## config.mk

```make
export PLATFORM = ihp-sg13g2
export DESIGN_NAME = tlrot_host_arb
export DESIGN_NICKNAME = d
export VERILOG_FILES = /design/src/rtl/tlrot_host_arb.sv
export SDC_FILE = /design/constraint.sdc
export NUM_CORES = 1
export LEC_CHECK = 0
export ABC_AREA = 1
export BUFFER_PORTS_ARGS = -buffer_cell sg13g2_buf_4
export CAP_MARGIN = 10
export CORE_MARGIN = 20
export CORE_UTILIZATION = 28
export DETAILED_ROUTE_END_ITERATION = 8
export PLACE_DENSITY = 0.8
export RECOVER_POWER = 50
export SLEW_MARGIN = 20
export SYNTH_ARGS = -nofsm -noshare
export SYNTH_HDL_FRONTEND = slang
export SYNTH_SLANG_ARGS = --single-unit
```

## constraint.sdc

```tcl
create_clock -name clk_i -period 0.9 [get_ports clk_i]
set_input_delay 0.045 -clock clk_i [delete_from_list [all_inputs] [get_ports clk_i]]
set_output_delay 0.045 -clock clk_i [all_outputs]
set_load 0.02 [all_outputs]
```

## src/rtl/tlrot_host_arb.sv

```systemverilog
// Two-host TL-UL arbiter in front of the RoT register port: round-robin A channel,
// D channel steered back by a host tag carried in a_source[7].

module tlrot_host_arb_cnt #(
    parameter int MaxOutstanding = 4
) (
    input  logic       clk_i,
    input  logic       rst_ni,
    input  logic       inc,
    input  logic       dec,
    output logic [3:0] cnt,
    output logic       room
);
    always_ff @(posedge clk_i or negedge rst_ni) begin
        if (!rst_ni) begin
            cnt <= 4'd0;
        end else if (inc && !dec) begin
            if (cnt != 4'hf) cnt <= cnt + 4'd1;
        end else if (dec && !inc) begin
            // A stray response to an idle host is forwarded but must not wrap the count.
            if (cnt != 4'd0) cnt <= cnt - 4'd1;
        end
    end

    assign room = (cnt < 4'(MaxOutstanding));
endmodule

module tlrot_host_arb #(
    parameter int MaxOutstanding = 4
) (
    input  logic        clk_i,
    input  logic        rst_ni,
    input  logic        init_done_i,
    input  logic        h0_a_valid,
    output logic        h0_a_ready,
    input  logic [83:0] h0_a_bits,
    output logic        h0_d_valid,
    input  logic        h0_d_ready,
    output logic [49:0] h0_d_bits,
    input  logic        h1_a_valid,
    output logic        h1_a_ready,
    input  logic [83:0] h1_a_bits,
    output logic        h1_d_valid,
    input  logic        h1_d_ready,
    output logic [49:0] h1_d_bits,
    output logic        dn_a_valid,
    input  logic        dn_a_ready,
    output logic [83:0] dn_a_bits,
    input  logic        dn_d_valid,
    output logic        dn_d_ready,
    input  logic [49:0] dn_d_bits,
    output logic [3:0]  h0_outstanding_o,
    output logic [3:0]  h1_outstanding_o,
    output logic        src_err_o,
    output logic        idle_o
);
    localparam int ASrcTag = 75;
    localparam int DSrcTag = 41;

    localparam logic [1:0] WaitInit = 2'd0;
    localparam logic [1:0] Idle     = 2'd1;
    localparam logic [1:0] Locked   = 2'd2;

    logic [1:0]       state;
    logic             gnt;
    logic             last;
    logic             src_err;
    logic             locked;
    logic             gnt_nxt;
    logic             d_tag;
    logic [49:0]      d_bits;
    logic [1:0]       a_valid;
    logic [1:0]       elig;
    logic [1:0]       room;
    logic [1:0]       a_hs;
    logic [1:0]       d_hs;
    logic [1:0][3:0]  cnt;
    logic [1:0][83:0] a_bits;

    assign a_valid = {h1_a_valid, h0_a_valid};
    assign a_bits  = {h1_a_bits, h0_a_bits};
    assign locked  = (state == Locked);

    assign elig    = a_valid & room & {2{init_done_i}};
    assign gnt_nxt = (elig == 2'b11) ? ~last : elig[1];

    always_ff @(posedge clk_i or negedge rst_ni) begin
        if (!rst_ni) begin
            state   <= WaitInit;
            gnt     <= 1'b0;
            last    <= 1'b1;
            src_err <= 1'b0;
        end else begin
            case (state)
                WaitInit: if (init_done_i) state <= Idle;
                Idle: begin
                    if (|elig) begin
                        gnt   <= gnt_nxt;
                        state <= Locked;
                    end
                end
                Locked: begin
                    // Held until the RoT accepts, regardless of init_done_i.
                    if (dn_a_ready) begin
                        last    <= gnt;
                        src_err <= src_err | a_bits[gnt][ASrcTag];
                        state   <= Idle;
                    end
                end
                default: state <= WaitInit;
            endcase
        end
    end

    always_comb begin
        dn_a_bits          = a_bits[gnt];
        dn_a_bits[ASrcTag] = gnt;
    end

    assign dn_a_valid = locked;
    assign a_hs[0]    = locked & dn_a_ready & ~gnt;
    assign a_hs[1]    = locked & dn_a_ready & gnt;
    assign h0_a_ready = a_hs[0];
    assign h1_a_ready = a_hs[1];

    always_comb begin
        d_bits          = dn_d_bits;
        d_bits[DSrcTag] = 1'b0;
    end

    assign d_tag      = dn_d_bits[DSrcTag];
    assign h0_d_valid = dn_d_valid & ~d_tag;
    assign h1_d_valid = dn_d_valid & d_tag;
    assign h0_d_bits  = d_bits;
    assign h1_d_bits  = d_bits;
    assign dn_d_ready = d_tag ? h1_d_ready : h0_d_ready;
    assign d_hs[0]    = h0_d_valid & h0_d_ready;
    assign d_hs[1]    = h1_d_valid & h1_d_ready;

    for (genvar h = 0; h < 2; h++) begin : g_host
        tlrot_host_arb_cnt #(.MaxOutstanding(MaxOutstanding)) u_cnt (
            .clk_i  (clk_i),
            .rst_ni (rst_ni),
            .inc    (a_hs[h]),
            .dec    (d_hs[h]),
            .cnt    (cnt[h]),
            .room   (room[h])
        );
    end

    assign h0_outstanding_o = cnt[0];
    assign h1_outstanding_o = cnt[1];
    assign src_err_o        = src_err;
    assign idle_o           = (state == Idle) & ~|a_valid & (cnt[0] == 4'd0) & (cnt[1] == 4'd0);
endmodule

```

==> results.cfg, run 1 <==
[pwr]
ir_drop_v = 0.00938
power.share.clock_pct = 2.9
p_total_w = 0.00855
combinationalPowerShare_pct = 82.1
leakagePower_nw = 426
p_sw_share_pct = 35.3
pwr_density_cell_nw_per_um2 = 1020
pwr-share-seq_pct = 15.0
p_int_w = 0.00553
p_switching_w = 0.00302

[setup_path]
cp.arrival_ns = 1.05
path_class = flop to output port
crit_path_end_kind = output port
cpPeakStageDelay_ns = 0.21
crit_cells = 7
slowest_stage = dfrbpq_2
timing.critical_path.buf_inv = 6
crit_path_start_kind = flop
r2r_cells = 9
critPathTopFamily = buffers and inverters
crit_top_cell = buf_16
worstPathCellList = buf_1 > buf_8 > buf_16 > buf_16 > buf_16 > mux2_1 > buf_8
cp.required_ns = 0.85
path_max_fanout = 8

[logic_synthesis]
yosysWarnings = 1
avgSynthCellArea_um2 = 12.5
yosysTopAreaCell = mux2_1
synth.area.top_cells = mux2_1, buf_1, dfrbpq_1
yosysTopAreaCellShare_pct = 39.0
ys_types = 25
ys_seq_elements = 13
synth.cell_area_um2 = 3910
ys_seq_area_share_pct = 16.3
postSynthCellCount = 312

[placement]
pre_cts_slack_ns = -0.174
dpl_cell_area_um2 = 7450
gp_congestion = 0.565
io_buffers = 277
dp_hpwl_um = 17500

[floorplan]
initial_core_util_pct = 29.3
io_pins = 427
rows = 30
core_um2 = 13300
dieArea_um2 = 25000
die_w_um = 158
well_tap_count = 0
die_y_um = 158

[clock_network]
clockBufferDepth = 2
root_buffer = buf_4
clock-sinks = 13
cts_tree = done
clkTransAtPathRegs_ns = 0.05
hold_buffers = 0
cts_max_level = 1
cts_buffers = 3
clk_latency_ns = 0.17

[finish]
finalNetCount = 776
areaGrowthSynthToFinish_pct = 114
final_cell_mix = buf_4, mux2_1, buf_1
final_cell_area_um2 = 8380
layout_commonest_cell = buf_4
fill_cells = 651
layout-drive-gt1-share_pct = 59.7
n_antenna_cell = 0

[detailed_routing]
first_pass_iters = 4
drtIter0Drc = 95
wire_per_inst_um = 35.7
viasPerCell = 5.13
vias = 2813
drcViolationCount = 0
postRouteAntennaNets = 0
routed_wl_um = 19500

[sta]
worst_pin_slew_ns = 0.183
drv_fanout = 0
period_share_pct = 122
setup_viol = 93
hold_viol_final = 0
skew_ns = 0.00283
rsz0062_at_grt = yes
slew_viol_final = 0
fin_ws_ns = -0.194
post-route-min-period_ns = 1.09
whs_ns = 0.0255
slew_headroom_pct = 92.7
fmax_mhz = 914

[flow_run]
max_cap_violations = 0

[grt]
grt_overflow = 0
antenna_found_initial = 0
grt_max_degree = 9
track_usage_pct = 9.57
grt_pass1_vias = 2930
grt_pass1_wl_um = 25400

[status]
outcome = complete, but fails checks
violations = negative setup slack

[worst_hold_path]
hold_depth = 2
min_path_type = input pin to flop
==> power by group through the flow <==
| stage | combinational (W) | clock, W | sequential (W) |
|---|---|---|---|
| floorplan | 0.00299 | 0 | 0.00141 |
| finish | 0.00702 | 0.000252 | 0.00128 |
| CTS | 0.00681 | 0.000257 | 0.00128 |
| global route | 0.00737 | 0.000276 | 0.00130 |
| detailed placement | 0.00549 | 0 | 0.00128 |
| global placement | 0.00542 | 0 | 0.00127 |
==> synthesized netlist by cell type <==
cell,n
nor2_1,9
a22oi_1,1
nand2_2,3
nand4_1,3
a221oi_1,1
buf_1,110
inv_1,19
dfrbpq_1,13
mux2_1,84
buf_8,1
a21oi_1,9
buf_2,1
nand3b_1,1
nor4_2,1
nor2b_1,4
nor3_2,2
tielo,1
nor3_1,2
a21oi_2,2
o21ai_1,5
inv_2,1
nand2b_1,3
nand2_1,19
xnor2_1,8
nand3_1,9
==> worst reg2reg max path, delay by kind of cell (launching register included) <==
kind / cells / stage delay, ns
buffers and inverters: 1 / 0.08
DFF: 1 / 0.20
AOI/OAI and AO/OA: 1 / 0.11
and+or+nand+nor: 7 / 0.58
==> registers in the layout, indices dropped and copies added, names as in the netlist <==
register and flops:
g_host.u_cnt.cnt 8, state 2, gnt 1, last 1
src_err_o 1
==> timing repair <==
item,in CTS,in global routing
setup endpoints to repair,95,98
pin swaps,12,15
gates resized for setup,67,12
setup buffers,21,11
cloned,0,0
hold endpoints to repair,0,0
==> metal layers <==
| layer | global-route usage [%] | wire length [um] | vias to the layer above |
|---|---|---|---|
| Metal1 | - | - | 1422 |
| Metal2 | 21.2 | 9320 | 1328 |
| Metal3 | 17.2 | 9760 | 63 |
| Metal4 | 0.260 | 459 | 0 |
| Metal5 | 0 | 0 | - |
==> worst paths after layout <==
| path | startpoint | endpoint | slack [ns] |
|---|---|---|---|
| max in group asynchronous | rst_ni | g_host[1].u_cnt.cnt[1] | 0.53 |
| setup reg to reg | gnt | g_host[0].u_cnt.cnt[3] | -0.19 |
| hold reg to reg | src_err_o | src_err_o | 0.32 |
| setup / recovery | gnt | dn_a_bits[57] | -0.19 |
| hold / removal | dn_a_ready | state[1] | 0.03 |
| min in group asynchronous | rst_ni | src_err_o | 0.16 |
==> kinds of logic after synthesis <==
kind of cell	Yosys count	synth area share, %
flip-flops	13	16.3
AO/OA/AOI/OAI	18	4.64
multiplexers	84	39.0
buffers and inverters	132	24.1
XOR/XNOR	8	2.97
AND/OR/NAND/NOR	56	12.8
other	1	0.186
==> cell type report <==
class	instances	area (um2)	share of cell area (%)
Tie cell	2	14.5	0.173
Sequential cell	13	642	7.67
Timing Repair Buffer	343	5200	62.1
Clock buffer	3	43.5	0.520
Clock inverter	1	5.44	0.0650
Multi-Input combinational cell	166	2360	28.1
Inverter	20	114	1.36
==> per-stage QoR <==
stage          cells  util [%]  setup TNS (ns)
2_1_floorplan    313         -           -1.46
3_3_place_gp     520      55.8           -3.86
3_5_place_dp     520      55.8           -5.32
4_1_cts          545      62.0           -6.17
5_1_grt          548      62.8          -17.70
6_report         548      62.8          -12.14
Power figures use the tool's default switching activity.
==> run 2: changes to the inputs <==
--- a/config.mk
+++ b/config.mk
@@ -9,11 +9,12 @@
 export BUFFER_PORTS_ARGS = -buffer_cell sg13g2_buf_4
 export CAP_MARGIN = 10
 export CORE_MARGIN = 20
-export CORE_UTILIZATION = 28
+export CORE_UTILIZATION = 35
 export DETAILED_ROUTE_END_ITERATION = 8
-export PLACE_DENSITY = 0.8
+export PLACE_DENSITY = 0.89
 export RECOVER_POWER = 50
 export SLEW_MARGIN = 20
 export SYNTH_ARGS = -nofsm -noshare
 export SYNTH_HDL_FRONTEND = slang
+export SYNTH_HIERARCHICAL = 1
 export SYNTH_SLANG_ARGS = --single-unit
==> constraint.sdc (replaced) <==
create_clock -name clk_i -period 1.4 [get_ports clk_i]
set_input_delay 0.07 -clock clk_i [delete_from_list [all_inputs] [get_ports clk_i]]
set_output_delay 0.07 -clock clk_i [all_outputs]
set_load 0.02 [all_outputs]
==> run 2 against run 1 <==
Compared with the run above:
- the run now ends clean
- global-route usage is 1.6 points higher
- cell count down 4.7%
- non-clock buffer count down 49
- register-to-register slack gained 0.34 ns
- critical endpoint is now dn_a_bits[13]
==> results.cfg, run 2 <==
[floorplan]
rows = 28
io_pins = 427
initial_core_util_pct = 36.6
core_um2 = 11700
dieArea_um2 = 22700
die_w_um = 151
die_y_um = 151
well_tap_count = 0

[finish]
layout-drive-gt1-share_pct = 58.4
n_antenna_cell = 0
areaGrowthSynthToFinish_pct = 73.3
largest_reg_flops = 8
final_cell_mix = buf_4, mux2_1, nand2_1
finalNetCount = 750
top_register = g_host.u_cnt/cnt
layout_commonest_cell = buf_4
reg.largest.list = g_host.u_cnt/cnt x8, state x2
finalNonFillerCells = 522

[detailed_routing]
postRouteAntennaNets = 0
vias = 2689
routed_wl_um = 19900
viasPerCell = 5.15
drtIter0Drc = 160
drcViolationCount = 0
wire_per_inst_um = 38.1
first_pass_iters = 5

[setup_path]
slowest_stage = dfrbpq_1
worstPathCellList = buf_1 > buf_1 > mux2_1 > buf_4
r2r_cells = 9
crit_top_cell = buf_1
crit_path_end_kind = output port
critPathTopFamily = buffers and inverters
cp.arrival_ns = 1.21
timing.critical_path.buf_inv = 3
cp.required_ns = 1.33
cpPeakStageDelay_ns = 0.26
path_class = flop to output port
crit_path_start_kind = flop
path_max_fanout = 8
crit_cells = 4

[grt]
grt_util_metal4_pct = 0.681
busiest_layer = Metal2
use_metal3_pct = 17.3
antenna_found_initial = 0
grt_overflow = 0
grt_pass1_vias = 2826
grt_max_degree = 9
grt_pass1_wl_um = 26100
track_usage_pct = 11.2
use_metal2_pct = 27.4

[sta]
slew_viol_final = 0
slew_headroom_pct = 90.8
worst_pin_slew_ns = 0.232
post-route-min-period_ns = 1.28
fin_ws_ns = 0.116
drv_fanout = 0
rsz0062_at_grt = no
setup_viol = 0
period_share_pct = 91.7
hold_viol_final = 0
skew_ns = 0.00259
fmax_mhz = 779
tns_ns = 0

[logic_synthesis]
synth.cell_area_um2 = 4280
yosysMostFrequentCell = buf_1
ys_types = 24
yosysWarnings = 5
synth_ff_type = dfrbpq_1
yosysTopAreaCell = mux2_1
ys_seq_area_share_pct = 14.9
yosysTopAreaCellShare_pct = 33.1
avgSynthCellArea_um2 = 12.8
synth.area.top_cells = mux2_1, buf_1, dfrbpq_1
postSynthCellCount = 334
ys_top_cells_by_count = buf_1, mux2_1, nand2_1
ys_seq_elements = 13

[clock_network]
clk_latency_ns = 0.18
clock-sinks = 13
post_cts_resized = 0
hold_buffers = 0
postCtsSetupRepairBufs = 0
clkTransAtPathRegs_ns = 0.05
root_buffer = buf_4
cts_tree = done
clockBufferDepth = 2
cts_max_level = 1
cts_buffers = 3

[placement]
pre_cts_slack_ns = 0.163
gp_congestion = 0.588
dp_hpwl_um = 18800
post-place-cells = 518
io_buffers = 277

[pwr]
leakagePower_nw = 353
ir_drop_v = 0.00816
p_total_w = 0.00443
pwr_density_cell_nw_per_um2 = 597

[worst_hold_path]
hold_depth = 3
min_path_type = input pin to flop

[status]
outcome = finished, final reports clean

[flow_run]
max_cap_violations = 0
## run 2: cell types whose count changed after synthesis, sizes merged, moves of 2 or more
cell / before / now
nor3: 4 / 2
nor2: 9 / 15
nand2b: 3 / 5
xnor2: 8 / 6
nand4: 3 / 1
nand2: 22 / 47
## run 2: final timing paths
path                             start                endpoint  slack [ns]
max in group asynchronous       rst_ni                    last        0.92
min                        init_done_i                     gnt        0.08
min reg2reg                  src_err_o               src_err_o        0.28
min in group asynchronous       rst_ni  g_host[0].u_cnt/cnt[3]        0.18
max reg2reg                   state[1]  g_host[0].u_cnt/cnt[0]        0.15
max                                gnt           dn_a_bits[13]        0.12
## run 2: per-layer routing
layer	up-vias	routed length, um
Metal4	10	484
Metal5	-	179
Metal3	79	9190
Metal2	1226	10100
Metal1	1374	-
## run 2: worst reg2reg max path, delay by kind of cell, from the launching register on
family | cells | stage delay [ns]
simple gates | 4 | 0.48
buf+inv | 2 | 0.09
compound gates | 2 | 0.25
flops | 1 | 0.21
xor+xnor | 1 | 0.11
## run 2: per-stage QoR
| stage | utilization (%) | hold slack [ns] | area [um2] |
|---|---|---|---|
| 6_report | 63.5 | 0.0792 | 7420 |
| 5_1_grt | 63.5 | 0.0731 | 7420 |
| 4_1_cts | 63.5 | 0.0737 | 7420 |
| 3_5_place_dp | 63.1 | 0.140 | 7370 |
| 3_3_place_gp | 63.1 | 0.140 | 7370 |
| 2_1_floorplan | - | 0.167 | 4290 |
## run 2: cells by family after synthesis
| kind of cell | Yosys count | share of synthesized area, % |
|---|---|---|
| buf+inv | 131 | 27.5 |
| simple gates | 84 | 16.3 |
| mux | 83 | 35.4 |
| compound gates | 16 | 3.65 |
| flops | 13 | 14.9 |
| xor+xnor | 6 | 2.04 |
| other cells | 1 | 0.170 |
## run 2: report_power, final
group          switching, W  internal (W)  total, W
logic               0.00153       0.00188   0.00341
registers          0.000138      0.000719  0.000856
clock network     0.0000802     0.0000812  0.000162
total               0.00175       0.00268   0.00443
## run 2: cell type report
class                   instances  area, um2
clock buffers                   3       43.5
clock inverters                 1       5.44
fillers                       585       4270
inverters                      20        122
multi-input cells             189       2460
flip-flops and latches         13        637
tie cells                       2       14.5
repair buffers                294       4140
==> run 3: changes to the inputs <==
--- a/config.mk
+++ b/config.mk
@@ -9,12 +9,11 @@
 export BUFFER_PORTS_ARGS = -buffer_cell sg13g2_buf_4
 export CAP_MARGIN = 10
 export CORE_MARGIN = 20
-export CORE_UTILIZATION = 35
+export CORE_UTILIZATION = 33
 export DETAILED_ROUTE_END_ITERATION = 8
 export PLACE_DENSITY = 0.89
 export RECOVER_POWER = 50
 export SLEW_MARGIN = 20
 export SYNTH_ARGS = -nofsm -noshare
 export SYNTH_HDL_FRONTEND = slang
-export SYNTH_HIERARCHICAL = 1
 export SYNTH_SLANG_ARGS = --single-unit
==> run 3 against run 2 <==
Compared with the run above:
- sequential power up 1%
- combinational power down 1%
- maximum frequency down 0.42%
- flip-flop and latch count unchanged
- largest power group unchanged
- highest routed layer is now Metal4
- largest cell class unchanged
- clock skew up 0.0018 ns
==> results.cfg, run 3 (synthesis gave the netlist of run 1 again) <==
[floorplan]
die_y_um = 149
die_w_um = 149
io_pins = 427
well_tap_count = 0
initial_core_util_pct = 34.0
dieArea_um2 = 22100
rows = 28
core_um2 = 11500

[finish]
layout.area.seq_um2 = 637
layout_commonest_cell = buf_4
fill_cells = 586
areaGrowthSynthToFinish_pct = 85.9
top_register = g_host.u_cnt.cnt
n_antenna_cell = 0
largest_reg_flops = 8
multi_input_area_um2 = 2320
final_cell_mix = buf_4, mux2_1, inv_1
final_cell_area_um2 = 7260
layout-drive-gt1-share_pct = 59.4
reg.largest.list = g_host.u_cnt.cnt x8, state x2
finalNetCount = 725

[detailed_routing]
wire_per_inst_um = 41.4
viasPerCell = 5.24
routed_wl_um = 20600
postRouteAntennaNets = 0
drtIter0Drc = 107
drcViolationCount = 0
vias = 2606
first_pass_iters = 4

[sta]
rsz0062_at_grt = no
skew_ns = 0.00441
hold_viol_final = 0
tns_ns = 0
post-route-min-period_ns = 1.29
slew_viol_final = 0
setup_viol = 0
fmax_mhz = 775
drv_fanout = 0
worst_pin_slew_ns = 0.327
slew_headroom_pct = 87.0
period_share_pct = 92.1

[setup_path]
crit_top_cell = buf_2
worstPathCellList = buf_2 > buf_2 > buf_2 > mux2_1 > buf_4
crit_path_end_kind = output port
cpPeakStageDelay_ns = 0.26
slowest_stage = dfrbpq_1
worstReg2RegStart = state[1]
cp.arrival_ns = 1.22
crit_path_start_kind = flop
startpoint = gnt
path_class = flop to output port
cp.required_ns = 1.33
path_max_fanout = 8

[pwr]
pwr_density_cell_nw_per_um2 = 606
ir_drop_v = 0.00866
leakagePower_nw = 347
p_total_w = 0.00440

[clock_network]
clk_latency_ns = 0.18
root_buffer = buf_4
clock-sinks = 13
cts_max_level = 1
clockBufferDepth = 2
postCtsSetupRepairBufs = 0
clkTransAtPathRegs_ns = 0.05
cts_tree = done
cts_buffers = 3

[placement]
dp_hpwl_um = 19500
gp_congestion = 0.718
dpl_cell_area_um2 = 7210
io_buffers = 277

[worst_hold_path]
min_path_type = input pin to flop
worstHoldStart = dn_a_ready

[status]
outcome = finished, final reports clean

[grt]
grt_pass1_wl_um = 26800
antenna_found_initial = 0
busiest_layer = Metal2
track_usage_pct = 11.8
grt_max_degree = 9
grt_pass1_vias = 2735
grt_overflow = 0
use_metal3_pct = 21.6
grt_util_metal4_pct = 0.509
use_metal2_pct = 25.7

[flow_run]
max_cap_violations = 0
run 3: cell types whose count changed in the layout (fill, tap and decap cells not counted), moves of 4 or more:
cell     previous run  this run
buf_1              18         9
nand2_1            42        19
inv_2               7         1
buf_2               0         8
mux2_2              5         0
mux2_1             78        84
inv_1              14        20
nor2_2              4         0
run 3: through the flow:
stage | cells | hold slack (ns) | util (%) | worst slack [ns]
final | 497 | 0.0494 | 63.2 | 0.110
after global routing | 497 | 0.0477 | 63.2 | 0.0176
after CTS | 497 | 0.0461 | 63.3 | 0.0342
after detailed placement | 493 | 0.140 | 62.8 | 0.0902
after global placement | 493 | 0.140 | 62.8 | 0.166
after floorplan | 313 | 0.151 | - | 0.268
run 3: worst max-delay path: cells and delay by family (launching register included):
family / cells / cell delay [ns]
muxes: 1 / 0.20
DFF: 1 / 0.26
buffers and inverters: 4 / 0.58
run 3: final timing paths:
check | to | slack [ns] | cells after the start
worst max-delay path | dn_a_bits[40] | 0.11 | 5
worst min-delay path | state[1] | 0.05 | 2
worst max register to register | g_host[0].u_cnt.cnt[3] | 0.13 | 6
worst min register to register | last | 0.30 | 2
max in group asynchronous | gnt | 0.90 | 2
min in group asynchronous | g_host[0].u_cnt.cnt[1] | 0.19 | 1
run 3: per-layer routing:
layer | wire length (um) | share of wire, % | up-vias
Metal5 | 0 | 0 | -
Metal4 | 462 | 2.2 | 0
Metal3 | 11000 | 53 | 43
Metal2 | 9170 | 45 | 1251
Metal1 | - | - | 1312
run 3: final cells by class:
class / instances / share of cell area [%]
repair buffers: 292 / 56.9
multi-input cells: 166 / 32.0
flip-flops and latches: 13 / 8.77
inverters: 20 / 1.52
clock buffers: 3 / 0.600
tie cells: 2 / 0.200
clock inverters: 1 / 0.0750
run 3: timing repair:
action / 4_1_cts / 5_1_grt
hold buffers: 0 / 0
cloned: 0 / 0
resized for setup: 6 / 2
endpoints found under the hold margin: 0 / 0
endpoints found under the setup margin: 30 / 19
run 3: where the power goes:
group | internal [W] | total, W | switching (W)
combinational | 0.00182 | 0.00337 | 0.00154
sequential | 0.000743 | 0.000866 | 0.000123
clock | 0.0000813 | 0.000165 | 0.0000830
total | 0.00265 | 0.00440 | 0.00175
